This design was run with modified .lib files in place of the original ASAP7 PDK's. Gate delays, capacitances and power were changed (see the excerpt below), so these are not the results of the original ASAP7. The PDK's .lef, .gds and wire RC files are unchanged.

`config.mk`:
```
export PLATFORM = asap7
export DESIGN_NAME = popcount_stream_neuron
export DESIGN_NICKNAME = d
export VERILOG_FILES = /design/src/rtl/popcount_stream_neuron.sv
export SDC_FILE = /design/constraint.sdc
export NUM_CORES = 1
export LEC_CHECK = 0
export BC_NLDM_LIB_FILES = /design/modified/asap7sc7p5t_AO_RVT_FF_nldm_211120.lib /design/modified/asap7sc7p5t_INVBUF_RVT_FF_nldm_220122.lib /design/modified/asap7sc7p5t_OA_RVT_FF_nldm_211120.lib /design/modified/asap7sc7p5t_SIMPLE_RVT_FF_nldm_211120.lib /design/modified/asap7sc7p5t_SEQ_RVT_FF_nldm_220123.lib
export BUFFER_PORTS_ARGS = -buffer_cell BUFx2_ASAP7_75t_R
export CAP_MARGIN = 20
export CELL_PAD_IN_SITES_DETAIL_PLACEMENT = 0
export CELL_PAD_IN_SITES_GLOBAL_PLACEMENT = 2
export CORE_MARGIN = 1.2
export CORE_UTILIZATION = 37
export CORNER = BC
export CTS_BUF_LIST = BUFx16f_ASAP7_75t_R
export CTS_CLUSTER_DIAMETER = 5
export CTS_CLUSTER_SIZE = 24
export DETAILED_ROUTE_END_ITERATION = 8
export PLACE_DENSITY_LB_ADDON = 0.1
export SLEW_MARGIN = 20
export SYNTH_ARGS = -nofsm -noshare
export SYNTH_HDL_FRONTEND = slang
export SYNTH_SLANG_ARGS = --single-unit
```
`constraint.sdc`:
```
# times in ps, capacitances in fF
create_clock -name clk -period 809 [get_ports clk]
set_input_delay 40.45 -clock clk [delete_from_list [all_inputs] [get_ports clk]]
set_output_delay 40.45 -clock clk [all_outputs]
set_load 1 [all_outputs]
```
`src/rtl/popcount_stream_neuron.sv`:
```
// Ternary neuron core: accumulates popcount(pos)-popcount(neg) over BEATS beats,
// then presents the signed sum and a fire flag (sum >= threshold latched on the first beat).
//
// Handshake: a beat transfers on a rising edge where in_valid & in_ready are both 1;
// a result transfers on a rising edge where out_valid & out_ready are both 1. A producer
// holds its valid and data stable until the transfer; the consumer's ready never
// depends on the producer's valid.
module popcount_stream_neuron #(
   parameter int IN_W  = 24,
   parameter int BEATS = 4,
   parameter int ACC_W = $clog2(IN_W*BEATS+1)+1
) (
   input  logic                    clk,
   input  logic                    rst,
   input  logic signed [ACC_W-1:0] cfg_threshold,
   input  logic                    in_valid,
   output logic                    in_ready,
   input  logic [IN_W-1:0]         in_pos,
   input  logic [IN_W-1:0]         in_neg,
   output logic                    out_valid,
   input  logic                    out_ready,
   output logic signed [ACC_W-1:0] out_sum,
   output logic                    out_fire,
   output logic                    busy,
   output logic [1:0]              dbg_state
);

   localparam int CNT_W = $clog2(IN_W+1);
   localparam int D_W   = CNT_W + 1;
   localparam int BC_W  = (BEATS > 1) ? $clog2(BEATS) : 1;

   typedef enum logic [1:0] {
      ACCUM = 2'd0,
      DRAIN = 2'd1,
      DONE  = 2'd2
   } state_t;

   state_t state, state_next;

   logic [BC_W-1:0]         beat_cnt;
   logic                    accept;
   logic                    is_first;
   logic                    is_last;
   logic [CNT_W-1:0]        pc_pos;
   logic [CNT_W-1:0]        pc_neg;
   logic signed [D_W-1:0]   d_next;

   logic signed [D_W-1:0]   d_q;
   logic                    first_q;
   logic                    last_q;
   logic                    s1_valid;

   logic signed [ACC_W-1:0] acc;
   logic signed [ACC_W-1:0] acc_next;
   logic signed [ACC_W-1:0] thr_q;

   function automatic logic [CNT_W-1:0] popcount(input logic [IN_W-1:0] v);
      logic [CNT_W-1:0] c;
      c = '0;
      for (int i = 0; i < IN_W; i++) begin
         c = c + CNT_W'(v[i]);
      end
      return c;
   endfunction

   assign in_ready  = (state == ACCUM) && !rst;
   assign accept    = in_valid && in_ready;
   assign is_first  = (beat_cnt == '0);
   assign is_last   = (beat_cnt == BC_W'(BEATS-1));
   assign out_valid = (state == DONE);
   assign busy      = !((state == ACCUM) && (beat_cnt == '0));
   assign dbg_state = state;

   // A bit set in both masks counts once on each side and cancels out.
   assign pc_pos = popcount(in_pos);
   assign pc_neg = popcount(in_neg);
   assign d_next = signed'({1'b0, pc_pos}) - signed'({1'b0, pc_neg});

   assign acc_next = (first_q ? ACC_W'(0) : acc) + ACC_W'(d_q);

   always_comb begin
      state_next = state;
      case (state)
         ACCUM: if (accept && is_last) state_next = DRAIN;
         DRAIN: if (s1_valid && last_q) state_next = DONE;
         DONE:  if (out_ready)          state_next = ACCUM;
         default:                       state_next = ACCUM;
      endcase
   end

   always_ff @(posedge clk) begin
      if (rst) begin
         state <= ACCUM;
      end else begin
         state <= state_next;
      end
   end

   always_ff @(posedge clk) begin
      if (rst) begin
         beat_cnt <= '0;
         thr_q    <= '0;
      end else if (accept) begin
         beat_cnt <= is_last ? '0 : beat_cnt + BC_W'(1);
         if (is_first) thr_q <= cfg_threshold;
      end
   end

   // Stage 1: per-beat signed difference with its position flags.
   always_ff @(posedge clk) begin
      if (rst) begin
         d_q      <= '0;
         first_q  <= 1'b0;
         last_q   <= 1'b0;
         s1_valid <= 1'b0;
      end else begin
         s1_valid <= accept;
         if (accept) begin
            d_q     <= d_next;
            first_q <= is_first;
            last_q  <= is_last;
         end
      end
   end

   // Stage 2: accumulate; the last beat's sum is captured straight into the outputs.
   always_ff @(posedge clk) begin
      if (rst) begin
         acc      <= '0;
         out_sum  <= '0;
         out_fire <= 1'b0;
      end else begin
         if (s1_valid) acc <= acc_next;
         if (state == DRAIN && s1_valid && last_q) begin
            out_sum  <= acc_next;
            out_fire <= (acc_next >= thr_q);
         end
      end
   end

endmodule

```
`asap7_excerpts/config.mk`:
```
# From asap7/config.mk (excerpt)
# The design's config.mk overrides what is set with ?=.
export DONT_USE_CELLS          = *x1p*_ASAP7* *xp*_ASAP7*
export DONT_USE_CELLS          += SDF* ICG*
export MIN_ROUTING_LAYER       ?= M2
export MIN_CLK_ROUTING_LAYER   ?= M4
export MAX_ROUTING_LAYER       ?= M7
```
`asap7_excerpts/tech.lef`:
```
# From asap7/lef/asap7_tech_1x_201209.lef (excerpt)
LAYER M2
  TYPE ROUTING ;
  DIRECTION HORIZONTAL ;
  WIDTH 0.018 ;
  PITCH 0.045 0.036 ;
END M2
LAYER M3
  TYPE ROUTING ;
  DIRECTION VERTICAL ;
  PITCH 0.036 ;
  WIDTH 0.018 ;
END M3
LAYER M4
  TYPE ROUTING ;
  DIRECTION HORIZONTAL ;
  PITCH 0.048 ;
  WIDTH 0.024 ;
END M4
LAYER M5
  TYPE ROUTING ;
  DIRECTION VERTICAL ;
  PITCH 0.048 ;
  WIDTH 0.024 ;
END M5
LAYER M6
  TYPE ROUTING ;
  DIRECTION HORIZONTAL ;
  PITCH 0.064 ;
  WIDTH 0.032 ;
END M6
LAYER M7
  TYPE ROUTING ;
  DIRECTION VERTICAL ;
  PITCH 0.064 ;
  WIDTH 0.032 ;
  TYPE ROUTING ;
  DIRECTION VERTICAL ;
END M7
# From asap7/lef/asap7sc7p5t_28_R_1x_220121a.lef (excerpt)
SITE asap7sc7p5t
  CLASS CORE ;
  SIZE 0.054 BY 0.270 ;
END asap7sc7p5t
```
`asap7_excerpts/setRC.tcl`:
```
# From asap7/setRC.tcl (excerpt)
# kohm/um and fF/um, for estimates until the routed wires are extracted.
set_layer_rc -layer M2 -resistance 4.62311E-02 -capacitance 1.84542E-01
set_layer_rc -layer M3 -resistance 3.63251E-02 -capacitance 1.53955E-01
set_layer_rc -layer M4 -resistance 2.03083E-02 -capacitance 1.89434E-01
set_layer_rc -layer M5 -resistance 1.93005E-02 -capacitance 1.71593E-01
set_layer_rc -layer M6 -resistance 1.18619E-02 -capacitance 1.76146E-01
set_layer_rc -layer M7 -resistance 1.25311E-02 -capacitance 1.47030E-01
set_wire_rc -signal -resistance 3.23151E-02 -capacitance 1.73323E-01
set_wire_rc -clock -resistance 5.13971E-02 -capacitance 1.44549E-01
```
`asap7_excerpts/modified/cells.lib`:
```
/* modified .lib: these are not the original PDK's values */
/* Excerpt of the modified library that the flow read. It holds, for a selection of cell families,
   the type with the most total area after synthesis (run 1). It also covers part of the worst setup
   path after layout (run 1). Some of that path's arcs have their delay table, with only the index
   points near the path's slews and loads. Where several tables fit an arc's edges, the slowest sets
   its delay; tables that set no delay on this path are left out. Further tables are examples, with
   their first few index points only. Units and nominal conditions, the same in each file, are given
   once. Everything else is left out. */
/* /design/modified/asap7sc7p5t_AO_RVT_FF_nldm_211120.lib (modified) */
library (asap7sc7p5t_AO_RVT_FF_nldm_211120) {
  delay_model : table_lookup;
  capacitive_load_unit (1,ff);
  leakage_power_unit : "1pW";
  time_unit : "1ps";
  voltage_unit : "1V";
  input_threshold_pct_fall : 50;
  input_threshold_pct_rise : 50;
  nom_voltage : 0.77;
  output_threshold_pct_fall : 50;
  output_threshold_pct_rise : 50;
  slew_lower_threshold_pct_fall : 10;
  slew_lower_threshold_pct_rise : 10;
  slew_upper_threshold_pct_fall : 90;
  slew_upper_threshold_pct_rise : 90;
  lu_table_template (delay_template_7x7_x1) {
    variable_1 : input_net_transition;
    variable_2 : total_output_net_capacitance;
  }
  cell (AO21x1_ASAP7_75t_R) {
    area : 0.08748;
    leakage_power () {
      value : 51.6695;
    }
    pin (Y) {
      direction : output;
      function : "(A1 * A2) + (B)";
      max_capacitance : 46.08;
      timing () {
        related_pin : "A1";
        timing_sense : positive_unate;
        timing_type : combinational;
        cell_rise (delay_template_7x7_x1) {
          index_1 ("5, 10");
          index_2 ("0.72, 1.44");
          values ( \
            "8.36774, 9.91141", \
            "8.96356, 10.5097" \
          );
        }
      }
    }
    pin (A1) {
      direction : input;
      capacitance : 0.607608;
    }
    pin (A2) {
      direction : input;
      capacitance : 0.62149;
    }
    pin (B) {
      direction : input;
      capacitance : 0.621774;
    }
  }
}
/* /design/modified/asap7sc7p5t_INVBUF_RVT_FF_nldm_220122.lib (modified) */
library (asap7sc7p5t_INVBUF_RVT_FF_nldm_211120) {
  lu_table_template (delay_template_7x7_x1) {
    variable_1 : input_net_transition;
    variable_2 : total_output_net_capacitance;
  }
  power_lut_template (power_template_7x7_x1) {
    variable_1 : input_transition_time;
    variable_2 : total_output_net_capacitance;
  }
  cell (BUFx2_ASAP7_75t_R) {
    area : 0.0729;
    leakage_power () {
      value : 42.6195;
    }
    pin (Y) {
      direction : output;
      function : "A";
      max_capacitance : 92.16;
      timing () {
        related_pin : "A";
        timing_sense : positive_unate;
        timing_type : combinational;
        cell_fall (delay_template_7x7_x1) {
          index_1 ("5, 10, 20");
          index_2 ("1.44, 2.88");
          values ( \
            "12.8593, 14.9813", \
            "14.4317, 16.5553", \
            "17.4323, 19.5642" \
          );
        }
      }
    }
    pin (A) {
      direction : input;
      capacitance : 0.634746;
    }
  }
  cell (INVx1_ASAP7_75t_R) {
    area : 0.04374;
    leakage_power () {
      value : 26.093;
    }
    pin (Y) {
      direction : output;
      function : "!A";
      max_capacitance : 46.08;
      timing () {
        related_pin : "A";
        timing_sense : negative_unate;
        timing_type : combinational;
        cell_fall (delay_template_7x7_x1) {
          index_1 ("10, 20");
          index_2 ("1.44, 2.88");
          values ( \
            "5.39696, 7.7314", \
            "6.90894, 9.76405" \
          );
        }
      }
      internal_power () {
        related_pin : "A";
        rise_power (power_template_7x7_x1) {
          index_1 ("5, 10, 20");
          index_2 ("0.72, 1.44");
          values ( \
            "0.13738, 0.141489", \
            "0.132274, 0.134746", \
            "0.134057, 0.135024" \
          );
        }
      }
    }
    pin (A) {
      direction : input;
      capacitance : 0.690553;
    }
  }
}
/* /design/modified/asap7sc7p5t_OA_RVT_FF_nldm_211120.lib (modified) */
library (asap7sc7p5t_OA_RVT_FF_nldm_211120) {
  lu_table_template (delay_template_7x7_x1) {
    variable_1 : input_net_transition;
    variable_2 : total_output_net_capacitance;
  }
  cell (OA211x2_ASAP7_75t_R) {
    area : 0.11664;
    leakage_power () {
      value : 42.8493;
    }
    pin (Y) {
      direction : output;
      function : "(A1 * B * C) + (A2 * B * C)";
      max_capacitance : 92.16;
    }
    pin (A1) {
      direction : input;
      capacitance : 0.687281;
    }
    pin (A2) {
      direction : input;
      capacitance : 0.724432;
    }
    pin (B) {
      direction : input;
      capacitance : 0.555012;
    }
    pin (C) {
      direction : input;
      capacitance : 0.568021;
    }
  }
  cell (OAI21x1_ASAP7_75t_R) {
    area : 0.11664;
    pin (Y) {
      direction : output;
      function : "(!A1 * !A2) + (!B)";
      max_capacitance : 46.08;
      timing () {
        related_pin : "A2";
        timing_sense : negative_unate;
        timing_type : combinational;
        cell_rise (delay_template_7x7_x1) {
          index_1 ("5, 10");
          index_2 ("0.72, 1.44, 2.88");
          values ( \
            "7.01269, 8.74037, 12.1386", \
            "8.09318, 9.84538, 13.2587" \
          );
        }
      }
    }
    pin (A1) {
      direction : input;
      capacitance : 1.5738;
    }
    pin (A2) {
      direction : input;
      capacitance : 1.37023;
    }
    pin (B) {
      direction : input;
      capacitance : 1.75119;
    }
  }
}
/* /design/modified/asap7sc7p5t_SIMPLE_RVT_FF_nldm_211120.lib (modified) */
library (asap7sc7p5t_SIMPLE_RVT_FF_nldm_250407) {
  lu_table_template (delay_template_7x7) {
    variable_1 : input_net_transition;
    variable_2 : total_output_net_capacitance;
  }
  power_lut_template (power_template_7x7) {
    variable_1 : input_transition_time;
    variable_2 : total_output_net_capacitance;
  }
  cell (AND2x2_ASAP7_75t_R) {
    area : 0.08748;
    cell_leakage_power : 67.6282;
    leakage_power () {
      value : 67.6282;
    }
    pin (Y) {
      direction : output;
      function : "(A * B)";
      max_capacitance : 92.16;
      timing () {
        related_pin : "A";
        timing_sense : positive_unate;
        timing_type : combinational;
        cell_fall (delay_template_7x7) {
          index_1 ("20, 40");
          index_2 ("1.44, 2.88, 5.76, 11.52");
          values ( \
            "16.0507, 17.8792, 20.9928, 26.6639", \
            "20.3161, 22.2253, 25.4066, 31.1158" \
          );
        }
      }
    }
    pin (A) {
      direction : input;
      capacitance : 0.678632;
    }
    pin (B) {
      direction : input;
      capacitance : 0.692413;
    }
  }
  cell (FAx1_ASAP7_75t_R) {
    area : 0.20412;
    cell_leakage_power : 117.798;
    leakage_power () {
      value : 117.798;
    }
    pin (CON) {
      direction : output;
      function : "(!A * !B) + (!A * !CI) + (!B * !CI)";
      max_capacitance : 46.08;
      internal_power () {
        related_pin : "CI";
        rise_power (power_template_7x7) {
          index_1 ("5, 10, 20");
          index_2 ("0.72, 1.44");
          values ( \
            "0.355191, 0.357638", \
            "0.349964, 0.3538", \
            "0.34174, 0.347335" \
          );
        }
      }
    }
    pin (SN) {
      direction : output;
      function : "(A * B * !CI) + (A * !B * CI) + (!A * B * CI) + (!A * !B * !CI)";
      max_capacitance : 46.08;
      timing () {
        related_pin : "CI";
        timing_sense : non_unate;
        timing_type : combinational;
        cell_fall (delay_template_7x7) {
          index_1 ("5, 10, 20");
          index_2 ("1.44, 2.88");
          values ( \
            "23.354, 35.2453", \
            "24.3034, 36.2358", \
            "26.2712, 38.2525" \
          );
        }
      }
    }
    pin (A) {
      direction : input;
      capacitance : 1.92068;
    }
    pin (B) {
      direction : input;
      capacitance : 2.10746;
    }
    pin (CI) {
      direction : input;
      capacitance : 1.55221;
    }
  }
  cell (NAND2x1_ASAP7_75t_R) {
    area : 0.08748;
    cell_leakage_power : 37.2416;
    leakage_power () {
      value : 37.2416;
    }
    pin (Y) {
      direction : output;
      function : "(!A) + (!B)";
      max_capacitance : 46.08;
      timing () {
        related_pin : "A";
        timing_sense : negative_unate;
        timing_type : combinational;
        cell_rise (delay_template_7x7) {
          index_1 ("5, 10");
          index_2 ("0.72, 1.44, 2.88");
          values ( \
            "6.97945, 8.78148, 12.2844", \
            "8.45458, 10.2674, 13.7941" \
          );
        }
      }
    }
    pin (A) {
      direction : input;
      capacitance : 0.981872;
    }
    pin (B) {
      direction : input;
      capacitance : 0.9833;
    }
  }
  cell (NOR2x1_ASAP7_75t_R) {
    area : 0.08748;
    cell_leakage_power : 38.992;
    leakage_power () {
      value : 38.992;
    }
    pin (Y) {
      direction : output;
      function : "(!A * !B)";
      max_capacitance : 46.08;
      timing () {
        related_pin : "A";
        timing_sense : negative_unate;
        timing_type : combinational;
        cell_rise (delay_template_7x7) {
          index_1 ("5, 10, 20");
          index_2 ("0.72, 1.44, 2.88");
          values ( \
            "3.91273, 5.00209, 7.13275", \
            "4.61554, 5.73967, 7.88099", \
            "5.52098, 6.86126, 9.24061" \
          );
        }
      }
    }
    pin (A) {
      direction : input;
      capacitance : 0.947813;
    }
    pin (B) {
      direction : input;
      capacitance : 0.960645;
    }
  }
  cell (OR3x1_ASAP7_75t_R) {
    area : 0.08748;
    cell_leakage_power : 34.9472;
    leakage_power () {
      value : 34.9472;
    }
    pin (Y) {
      direction : output;
      function : "(A) + (B) + (C)";
      max_capacitance : 46.08;
      timing () {
        related_pin : "A";
        timing_sense : positive_unate;
        timing_type : combinational;
        cell_rise (delay_template_7x7) {
          index_1 ("5, 10");
          index_2 ("0.72, 1.44");
          values ( \
            "9.88567, 11.9454", \
            "11.2783, 13.3406" \
          );
        }
      }
    }
    pin (A) {
      direction : input;
      capacitance : 0.83673;
    }
    pin (B) {
      direction : input;
      capacitance : 0.784879;
    }
    pin (C) {
      direction : input;
      capacitance : 0.827223;
    }
  }
  cell (XNOR2x2_ASAP7_75t_R) {
    area : 0.16038;
    cell_leakage_power : 128.123;
    leakage_power () {
      value : 128.123;
    }
    pin (Y) {
      direction : output;
      function : "(A * B) + (!A * !B)";
      max_capacitance : 92.16;
      timing () {
        related_pin : "A";
        timing_sense : negative_unate;
        timing_type : combinational;
        when : "!B";
        cell_fall (delay_template_7x7) {
          index_1 ("5, 10");
          index_2 ("1.44, 2.88");
          values ( \
            "19.026, 21.037", \
            "20.1595, 22.1693" \
          );
        }
      }
    }
    pin (A) {
      direction : input;
      capacitance : 1.22293;
    }
    pin (B) {
      direction : input;
      capacitance : 1.1462;
    }
  }
}
/* /design/modified/asap7sc7p5t_SEQ_RVT_FF_nldm_220123.lib (modified) */
library (asap7sc7p5t_SEQ_RVT_FF_nldm_220123) {
  lu_table_template (delay_template_7x7) {
    variable_1 : input_net_transition;
    variable_2 : total_output_net_capacitance;
  }
  power_lut_template (passive_power_template_7x1) {
    variable_1 : input_transition_time;
  }
  cell (DFFHQNx1_ASAP7_75t_R) {
    area : 0.2916;
    leakage_power () {
      value : 58.7722;
    }
    pin (QN) {
      direction : output;
      function : "IQN";
      max_capacitance : 46.08;
      timing () {
        related_pin : "CLK";
        timing_sense : non_unate;
        timing_type : rising_edge;
        cell_rise (delay_template_7x7) {
          index_1 ("5, 10");
          index_2 ("0.72, 1.44");
          values ( \
            "20.5905, 22.6226", \
            "21.55, 23.5578" \
          );
        }
      }
    }
    pin (CLK) {
      direction : input;
      capacitance : 0.563771;
      internal_power () {
        when : "(!D * !QN)";
        fall_power (passive_power_template_7x1) {
          index_1 ("5, 10");
          values ( \
            "0.423364, 0.419947" \
          );
        }
      }
    }
    pin (D) {
      direction : input;
      capacitance : 0.671058;
    }
    ff (IQN,IQNN) {
      clocked_on : "CLK";
      next_state : "!D";
    }
  }
}
```
Results with the modified .lib:
* Use of the excerpt's cells after synthesis (run 1)
Instances and area:
- DFFHQNx1 | number 38, area 11.081 um2
- FAx1 | number 45, area 9.185 um2
- INVx1 | number 99, area 4.330 um2
- OA211x2 | number 25, area 2.916 um2
- NAND2x1 | number 27, area 2.362 um2
- XNOR2x2 | number 6, area 0.962 um2
- OR3x1 | number 9, area 0.787 um2
- NOR2x1 | number 7, area 0.612 um2
- OAI21x1 | number 5, area 0.583 um2
- AND2x2 | number 6, area 0.525 um2
- AO21x1 | number 6, area 0.525 um2
- BUFx2 | number 7, area 0.510 um2
- other types (23) | number 48, area 5.949 um2
- total | number 328, area 40.328 um2

* Cell delays on the worst setup path of the routed design (run 1)
With extracted wires. A load is pins plus wire; the timer also models wire resistance, so a delay can differ from the table's value at that load.
Start of the path: path type input to register, input arrival 40.4 ps
Arcs:
- BUFx2 | timing arc A->Y, edges fall->fall, input wire delay 0.1 ps, input transition 0.2 ps, fanout 1, load 0.75 fF, cell delay 10.3 ps
- INVx1 | timing arc A->Y, edges fall->rise, input wire delay 0.1 ps, input transition 5.0 ps, fanout 1, load 2.17 fF, cell delay 6.1 ps
- FAx1 | timing arc B->CON, edges rise->fall, input wire delay 0.1 ps, input transition 10.2 ps, fanout 2, load 2.10 fF, cell delay 12.8 ps
- FAx1 | timing arc CON->SN, edges fall->rise, input wire delay 0.0 ps, input transition 19.2 ps, fanout 1, load 0.85 fF, cell delay 8.7 ps
- INVx1 | timing arc A->Y, edges rise->fall, input wire delay 0.1 ps, input transition 17.6 ps, fanout 1, load 2.14 fF, cell delay 7.8 ps
- FAx1 | timing arc B->CON, edges fall->rise, input wire delay 0.1 ps, input transition 10.2 ps, fanout 1, load 1.98 fF, cell delay 15.2 ps
- FAx1 | timing arc CON->SN, edges rise->fall, input wire delay 0.0 ps, input transition 24.5 ps, fanout 1, load 0.75 fF, cell delay 7.8 ps
- INVx1 | timing arc A->Y, edges fall->rise, input wire delay 0.0 ps, input transition 12.9 ps, fanout 1, load 1.65 fF, cell delay 6.8 ps
- FAx1 | timing arc CI->SN, edges rise->fall, input wire delay 0.2 ps, input transition 9.1 ps, fanout 1, load 2.20 fF, cell delay 30.2 ps
- FAx1 | timing arc B->SN, edges fall->fall, input wire delay 0.1 ps, input transition 31.3 ps, fanout 1, load 1.30 fF, cell delay 26.8 ps
- INVx1 | timing arc A->Y, edges fall->rise, input wire delay 0.2 ps, input transition 20.2 ps, fanout 1, load 1.66 fF, cell delay 8.3 ps
- FAx1 | timing arc CI->SN, edges rise->fall, input wire delay 0.1 ps, input transition 10.4 ps, fanout 1, load 1.69 fF, cell delay 26.2 ps
- FAx1 | timing arc CI->CON, edges fall->rise, input wire delay 0.2 ps, input transition 24.8 ps, fanout 1, load 2.16 fF, cell delay 17.9 ps
- FAx1 | timing arc CON->SN, edges rise->fall, input wire delay 0.0 ps, input transition 27.1 ps, fanout 1, load 0.74 fF, cell delay 8.0 ps
- INVx1 | timing arc A->Y, edges fall->rise, input wire delay 0.1 ps, input transition 14.5 ps, fanout 1, load 1.57 fF, cell delay 7.0 ps
- FAx1 | timing arc CI->SN, edges rise->fall, input wire delay 0.1 ps, input transition 9.0 ps, fanout 2, load 1.77 fF, cell delay 26.6 ps
- AND2x2 | timing arc A->Y, edges fall->fall, input wire delay 0.1 ps, input transition 25.8 ps, fanout 2, load 2.88 fF, cell delay 19.1 ps
- FAx1 | timing arc A->CON, edges fall->rise, input wire delay 0.1 ps, input transition 9.1 ps, fanout 2, load 3.10 fF, cell delay 18.1 ps
- MAJx2 | timing arc C->Y, edges rise->rise, input wire delay 0.3 ps, input transition 33.1 ps, fanout 1, load 1.14 fF, cell delay 14.2 ps
- MAJx2 | timing arc C->Y, edges rise->rise, input wire delay 0.1 ps, input transition 5.7 ps, fanout 1, load 1.28 fF, cell delay 11.2 ps
- XNOR2x2 | timing arc A->Y, edges rise->fall, input wire delay 0.1 ps, input transition 6.1 ps, fanout 1, load 1.42 fF, cell delay 19.2 ps
- OAI21x1 | timing arc A2->Y, edges fall->rise, input wire delay 0.1 ps, input transition 6.6 ps, fanout 1, load 0.92 fF, cell delay 7.8 ps
End of the path: arrival time 359.0 ps, required time 831.7 ps, path slack 472.7 ps

Results with the modified .lib:
==> flow_summary.yaml, run 1 <==
timing:
  final_hold_viol_count: 0
  hold_ws_ps: 28.0
  setup_total_neg_slack_ps: 0
  grt_setup_unrepaired: "no"
  slew_violations: 0
  finalCritPeriodShare: 0.416
  max_freq_mhz: 2970
  final_setup_viols: 0
  slew-limit-headroom: 0.607
  clock_skew_ps: 2.94
  final.min_clock_period_ps: 336
  fin_ws_ps: 473
  worst_pin_slew_ps: 126
min_path:
  holdPathStages: 3
  hp-class: "in -> reg"
  hold-path-endpoint: "dbg_state[1]"
  hold_path.startpoint: "out_ready"
clocking:
  cts_hold_buffers: 0
  cts_sinks: 38
  clk_root_buffer_cell: "BUFx16f"
  cts.repair_timing.setup_buffer_count: 0
  clock_latency_ps: 32
  cts.clk_slew.worst_paths_ps: 10
  clock_tree.htree_level_count: 2
  clock_tree_from_tritoncts: "done"
  cts_resized: 0
  cts_inserted_buffers: 5
  max-clock-path-buffers: 2
drt:
  post_drt_wl_per_cell_um: 1.48
  detail_route.drc_violations: 0
  final_antenna_net_count: 0
  drt-initial-drc-count: 72
  vias_per_cell: 5.75
  wl_um: 701
  detailed_router_iteration_count_before_antenna_repair: 3
  num_vias: 2724
placed_design:
  preCtsSetupSlack_ps: 440
  io_buffer_count: 73
  finalWeightedCongestion: 0.512
  place_hpwl_um: 597
global_routing:
  grt_pass1_wl_mm: 1.23
  grtUsagem2: 0.134
  via_count_of_the_first_global_routing_pass: 2818
  busiest_layer: "M2"
  grtUsagem3: 0.0967
  grt_start_max_net_pins: 30
  groute.usage.overall: 0.0560
  groute.layer.m4.usage: 0.0238
  globalRouteOverflowTotal: 0
setup_path:
  critical_path.max_stage_delay_ps: 30
  cp-start-kind: "input pin"
  worstPathCellList: "BUFx2, INVx1, FAx1, INVx1, FAx1, INVx1, FAx1, FAx1, INVx1, FAx1, FAx1, INVx1, FAx1, AND2x2, FAx1, MAJx2, MAJx2, XNOR2x2, OAI21x1"
  timing.reg2reg.worst_path_depth: 16
  rr_startpoint: "first_q"
  data_required_time_of_the_worst_path_ps: 832
  timing.critical_path.to_type: "flop"
  cp_data_arrival_time_ps: 359
  cell_type_of_the_slowest_stage_on_the_worst_timing_path: "FAx1"
  worst-path-max-fanout: 2
  r2r_slack_ps: 541
  critical_path.most_common_cell: "FAx1"
  crit-reg2reg-capture: "out_fire"
  worstSetupPathType: "in -> reg"
yosys:
  yosys_warnings: 1
  ys_top_cells_by_area: "DFFHQNx1 (27%), FAx1 (23%), INVx1 (11%), OA211x2 (7.2%), NAND2x1 (5.9%)"
  synth_top_area_cell: "DFFHQNx1"
  synth_largest_type_area_fraction: 0.275
  synth_cells: 328
  synth.ff_latch_count: 38
  synth.net_count: 433
  ys_types: 35
  ys_seq_area_frac: 0.275
  synth.cell_area_um2: 40.3
  synth.avg_cell_area_um2: 0.123
die:
  floorplan.die.width_um: 12.8
  ios: 74
  fp.dieH_um: 12.8
  die_area_um2: 165
  initial_util: 0.379
  core.rowCount: 38
  core_area_um2: 106
pwr:
  ir_drop_uv: 7140
  p_per_area_nw_per_um2: 12100
  static_leakage_power_nw: 18.1
layout:
  regArea_um2: 11.1
  layout_common_cells: "INVx1 (100), BUFx2 (73), FAx1 (45)"
  n_fill_cell: 594
  mostFrequentLayoutCell: "INVx1"
  final_nets: 502
  antenna_cells: 0
  area_growth_syn_to_layout_pct: 21.5
  fraction_of_layout_cells_with_a_size_suffix_above_1: 0.369
  multi_input_comb_area_um2: 23.9
job:
  timing.max_cap.violations: 0
run_status:
  status: "finished clean"
-- cell usage after synthesis (all sizes together) --
| cell | n |
|---|---|
| OR5 | 1 |
| AOI211 | 1 |
| AO32 | 1 |
| OR3 | 9 |
| AND4 | 1 |
| FA | 45 |
| AO33 | 1 |
| OA21 | 5 |
| AO211 | 1 |
| MAJ | 4 |
| BUF | 11 |
| OA211 | 25 |
| AO22 | 1 |
| XNOR2 | 6 |
| AO21 | 6 |
| AND3 | 4 |
| INV | 101 |
| NOR2 | 7 |
| OA22 | 2 |
| AOI21 | 4 |
| NAND2 | 28 |
| AO222 | 2 |
| OR4 | 2 |
| OA222 | 1 |
| OR2 | 5 |
| NAND3 | 1 |
| OAI21 | 5 |
| DFFHQN | 38 |
| XOR2 | 4 |
| AND2 | 6 |
-- sequential cells by signal, indices dropped and copies added (netlist names) --
| signal | flops |
|---|---|
| dbg_state | 2 |
| s1_valid | 1 |
| thr_q | 8 |
| out_fire | 1 |
| out_sum | 8 |
| last_q | 1 |
| beat_cnt | 2 |
| first_q | 1 |
| d_q | 6 |
| acc | 8 |
-- routing by layer --
layer	part of all wire	wire, um
M7	0	0
M6	0	0
M5	0.067	47
M4	0.087	61
M3	0.42	296
M2	0.42	295
-- cell families (layout without fill, tap and decap cells) --
logic type	count (synthesis)	count (layout)	share of synthesized area
buffers and inverters	112	182	0.133
AND/OR/NAND/NOR	64	64	0.148
AO/OA/AOI/OAI	55	55	0.164
adder cells (fa/ha/maj)	49	49	0.241
flip-flops	38	38	0.275
XOR/XNOR	10	10	0.0398
-- area by class of cell --
| cell class | count | area share |
|---|---|---|
| Sequential cell | 38 | 0.226 |
| Multi-Input combinational cell | 178 | 0.487 |
| Tap cell | 76 | 0.0452 |
| Timing Repair Buffer | 73 | 0.109 |
| Inverter | 101 | 0.0908 |
| Clock inverter | 2 | 0.00238 |
| Clock buffer | 6 | 0.0393 |
-- stage by stage --
step / std cells / util / instance area [um2] / total power, mW
after global routing: 474 / 0.461 / 49.0 / 0.628
after global placement: 466 / 0.441 / 46.9 / 0.505
final: 474 / 0.461 / 49.0 / 0.594
after detailed placement: 466 / 0.441 / 46.9 / 0.504
after floorplan: 328 / - / 40.3 / 0.463
after CTS: 474 / 0.461 / 49.0 / 0.601
-- worst max-delay path: cells and delay by family --
family	cells	cell delay, ps
adder cells (fa/ha/maj)	10	224
XOR/XNOR	1	19
buffers and inverters	6	46
AND/OR/NAND/NOR	1	19
AO/OA/AOI/OAI	1	8
-- how the worst max path moves through the flow --
stage	from	endpoint	slack [ps]	cells past startpoint
final	in_pos[3]	d_q[4]	473	19
after global routing	in_pos[3]	d_q[4]	458	19
after CTS	in_pos[3]	d_q[4]	471	19
after detailed placement	in_pos[3]	d_q[4]	440	19
after global placement	in_pos[3]	d_q[4]	443	19
after floorplan	in_pos[3]	d_q[4]	472	18
-- power breakdown --
part	switching (mW)	leakage, nW	internal (mW)
Clock	0.0329	1.01	0.0621
Sequential	0.00886	2.42	0.0503
Combinational	0.253	14.6	0.187
No activity file was read; power rests on OpenSTA's default activity.
==> run 2, diff against run 1 <==
- CORE_UTILIZATION: 37 -> 34
- clock period: 809 -> 330 ps (I/O delays scaled with it)
Results with the modified .lib:
==> flow_summary.yaml, run 2 (same netlist as run 1, synthesis figures left out) <==
drt:
  vias_per_cell: 5.41
  m3RoutedLength_um: 329
  num_vias: 2590
  detail_route.drc_violations: 0
  post_drt_wl_per_cell_um: 1.47
  m4_length_um: 66
  detailed_router_iteration_count_before_antenna_repair: 3
  final_antenna_net_count: 0
  detail_route.wirelength.m2_um: 264
  drt-initial-drc-count: 53
  wl_um: 705
setup_path:
  cp_data_arrival_time_ps: 327
  r2r_slack_ps: 64
  critical_path.most_common_cell: "FAx1"
  worst-path-max-fanout: 2
  timing.critical_path.to_type: "flop"
  worstSetupPathType: "in -> reg"
  cell_type_of_the_slowest_stage_on_the_worst_timing_path: "FAx1"
  critical_path.max_stage_delay_ps: 30
  worstPathCellList: "BUFx2, INVx1, FAx1, INVx1, FAx1, INVx1, FAx1, FAx1, INVx1, FAx1, FAx1, INVx1, FAx1, AND2x2, FAx1, MAJx2, MAJx2, XNOR2x2, OAI21x1"
  data_required_time_of_the_worst_path_ps: 353
  cp-start-kind: "input pin"
run_status:
  status: "finished clean"
global_routing:
  groute.usage.overall: 0.0520
  grt_pass1_wl_mm: 1.24
  grt_start_max_net_pins: 29
  via_count_of_the_first_global_routing_pass: 2901
  globalRouteOverflowTotal: 0
layout:
  area_growth_syn_to_layout_pct: 21.6
  number_of_standard_cells_in_the_final_layout_excluding_fillers: 479
  reg_top3: "acc: 8 flops, out_sum: 8 flops, thr_q: 8 flops"
  final_nets: 505
  fraction_of_layout_cells_with_a_size_suffix_above_1: 0.374
  final_design_area_no_fill_um2: 49.0
  mostFrequentLayoutCell: "INVx1"
  antenna_cells: 0
  layout_common_cells: "INVx1 (100), BUFx2 (73), FAx1 (45)"
clocking:
  clock_tree.htree_level_count: 2
  cts_inserted_buffers: 5
  cts.repair_timing.setup_buffer_count: 0
  cts.clk_slew.worst_paths_ps: 8
  max-clock-path-buffers: 2
  clock_tree_from_tritoncts: "done"
  cts_sinks: 38
  clock_latency_ps: 31
  cts_hold_buffers: 0
  clk_root_buffer_cell: "BUFx16f"
  cts_resized: 0
timing:
  final_hold_viol_count: 0
  slew_violations: 0
  grt_setup_unrepaired: "no"
  max_freq_mhz: 3290
  clock_skew_ps: 1.59
  final_setup_viols: 0
  final.min_clock_period_ps: 304
  worst_pin_slew_ps: 125
  finalCritPeriodShare: 0.921
  slew-limit-headroom: 0.610
die:
  ios: 74
  die_area_um2: 177
  core_area_um2: 114
  fp.dieH_um: 13.3
  core.rowCount: 39
  initial_util: 0.355
  floorplan.die.width_um: 13.3
pwr:
  ir_drop_uv: 13100
  p_per_area_nw_per_um2: 29200
  static_leakage_power_nw: 18.0
placed_design:
  place_hpwl_um: 605
  finalWeightedCongestion: 0.535
  placed_cells_incl_taps: 471
  io_buffer_count: 73
  post_placement_cell_area_um2: 47.3
job:
  timing.max_cap.violations: 0
min_path:
  hp-class: "in -> reg"
run 2: changes by cell type in the layout (fill, tap and decap cells not counted):
cell     previous run  this run
BUFx16f             6         5
BUFx3               0         3
INVx2               2         3
run 2: through the flow:
| stage | total power, mW | util | hold slack [ps] | setup slack (ps) | TNS [ps] |
|---|---|---|---|---|---|
| floorplan | 1.14 | - | 25.4 | 17.0 | 0 |
| global placement | 1.24 | 0.416 | 28.5 | -9.12 | -21.3 |
| detailed placement | 1.24 | 0.416 | 28.6 | -11.5 | -28.9 |
| CTS | 1.45 | 0.431 | 5.36 | 21.0 | 0 |
| global route | 1.51 | 0.431 | 5.76 | 7.72 | 0 |
| finish | 1.43 | 0.431 | 6.21 | 26.0 | 0 |
run 2: critical path: cells and delay by family:
| kind | cells | cell delay, ps |
|---|---|---|
| AND/OR/NAND/NOR | 1 | 18 |
| buffers and inverters | 6 | 46 |
| AO/OA/AOI/OAI | 1 | 7 |
| XOR/XNOR | 1 | 19 |
| adder cells (fa/ha/maj) | 10 | 217 |
run 2: routing by layer:
| metal | track usage | up-vias | share of wire |
|---|---|---|---|
| M7 | 0 | - | 0 |
| M1 | - | 1051 | - |
| M4 | 0.0233 | 37 | 0.094 |
| M2 | 0.109 | 1383 | 0.37 |
| M6 | 0 | 0 | 0 |
| M5 | 0.0251 | 0 | 0.064 |
| M3 | 0.0988 | 119 | 0.47 |
run 2: path summary, 6_finish.rpt:
path,from,to,depth (start not counted)
worst max register to register,first_q,out_fire,16
worst min register to register,out_fire,out_fire,2
worst max-delay path,in_pos[3],d_q[4],19
worst min-delay path,out_ready,dbg_state[1],3
run 2: power by group:
| group | internal, mW | total [mW] | switching [mW] | leakage, nW |
|---|---|---|---|---|
| Clock | 0.128 | 0.209 | 0.0804 | 0.877 |
| Sequential | 0.124 | 0.146 | 0.0223 | 2.42 |
| Combinational | 0.477 | 1.08 | 0.599 | 14.7 |
| Total | 0.729 | 1.43 | 0.702 | 18.0 |
run 2: cell type report:
class,count,area (um2)
well taps,78,2.27
clock buffers,5,1.60
clock inverters,3,0.175
fillers,646,64.7
multi-input cells,178,23.9
repair buffers,76,5.58
inverters,101,4.45
flip-flops and latches,38,11.1
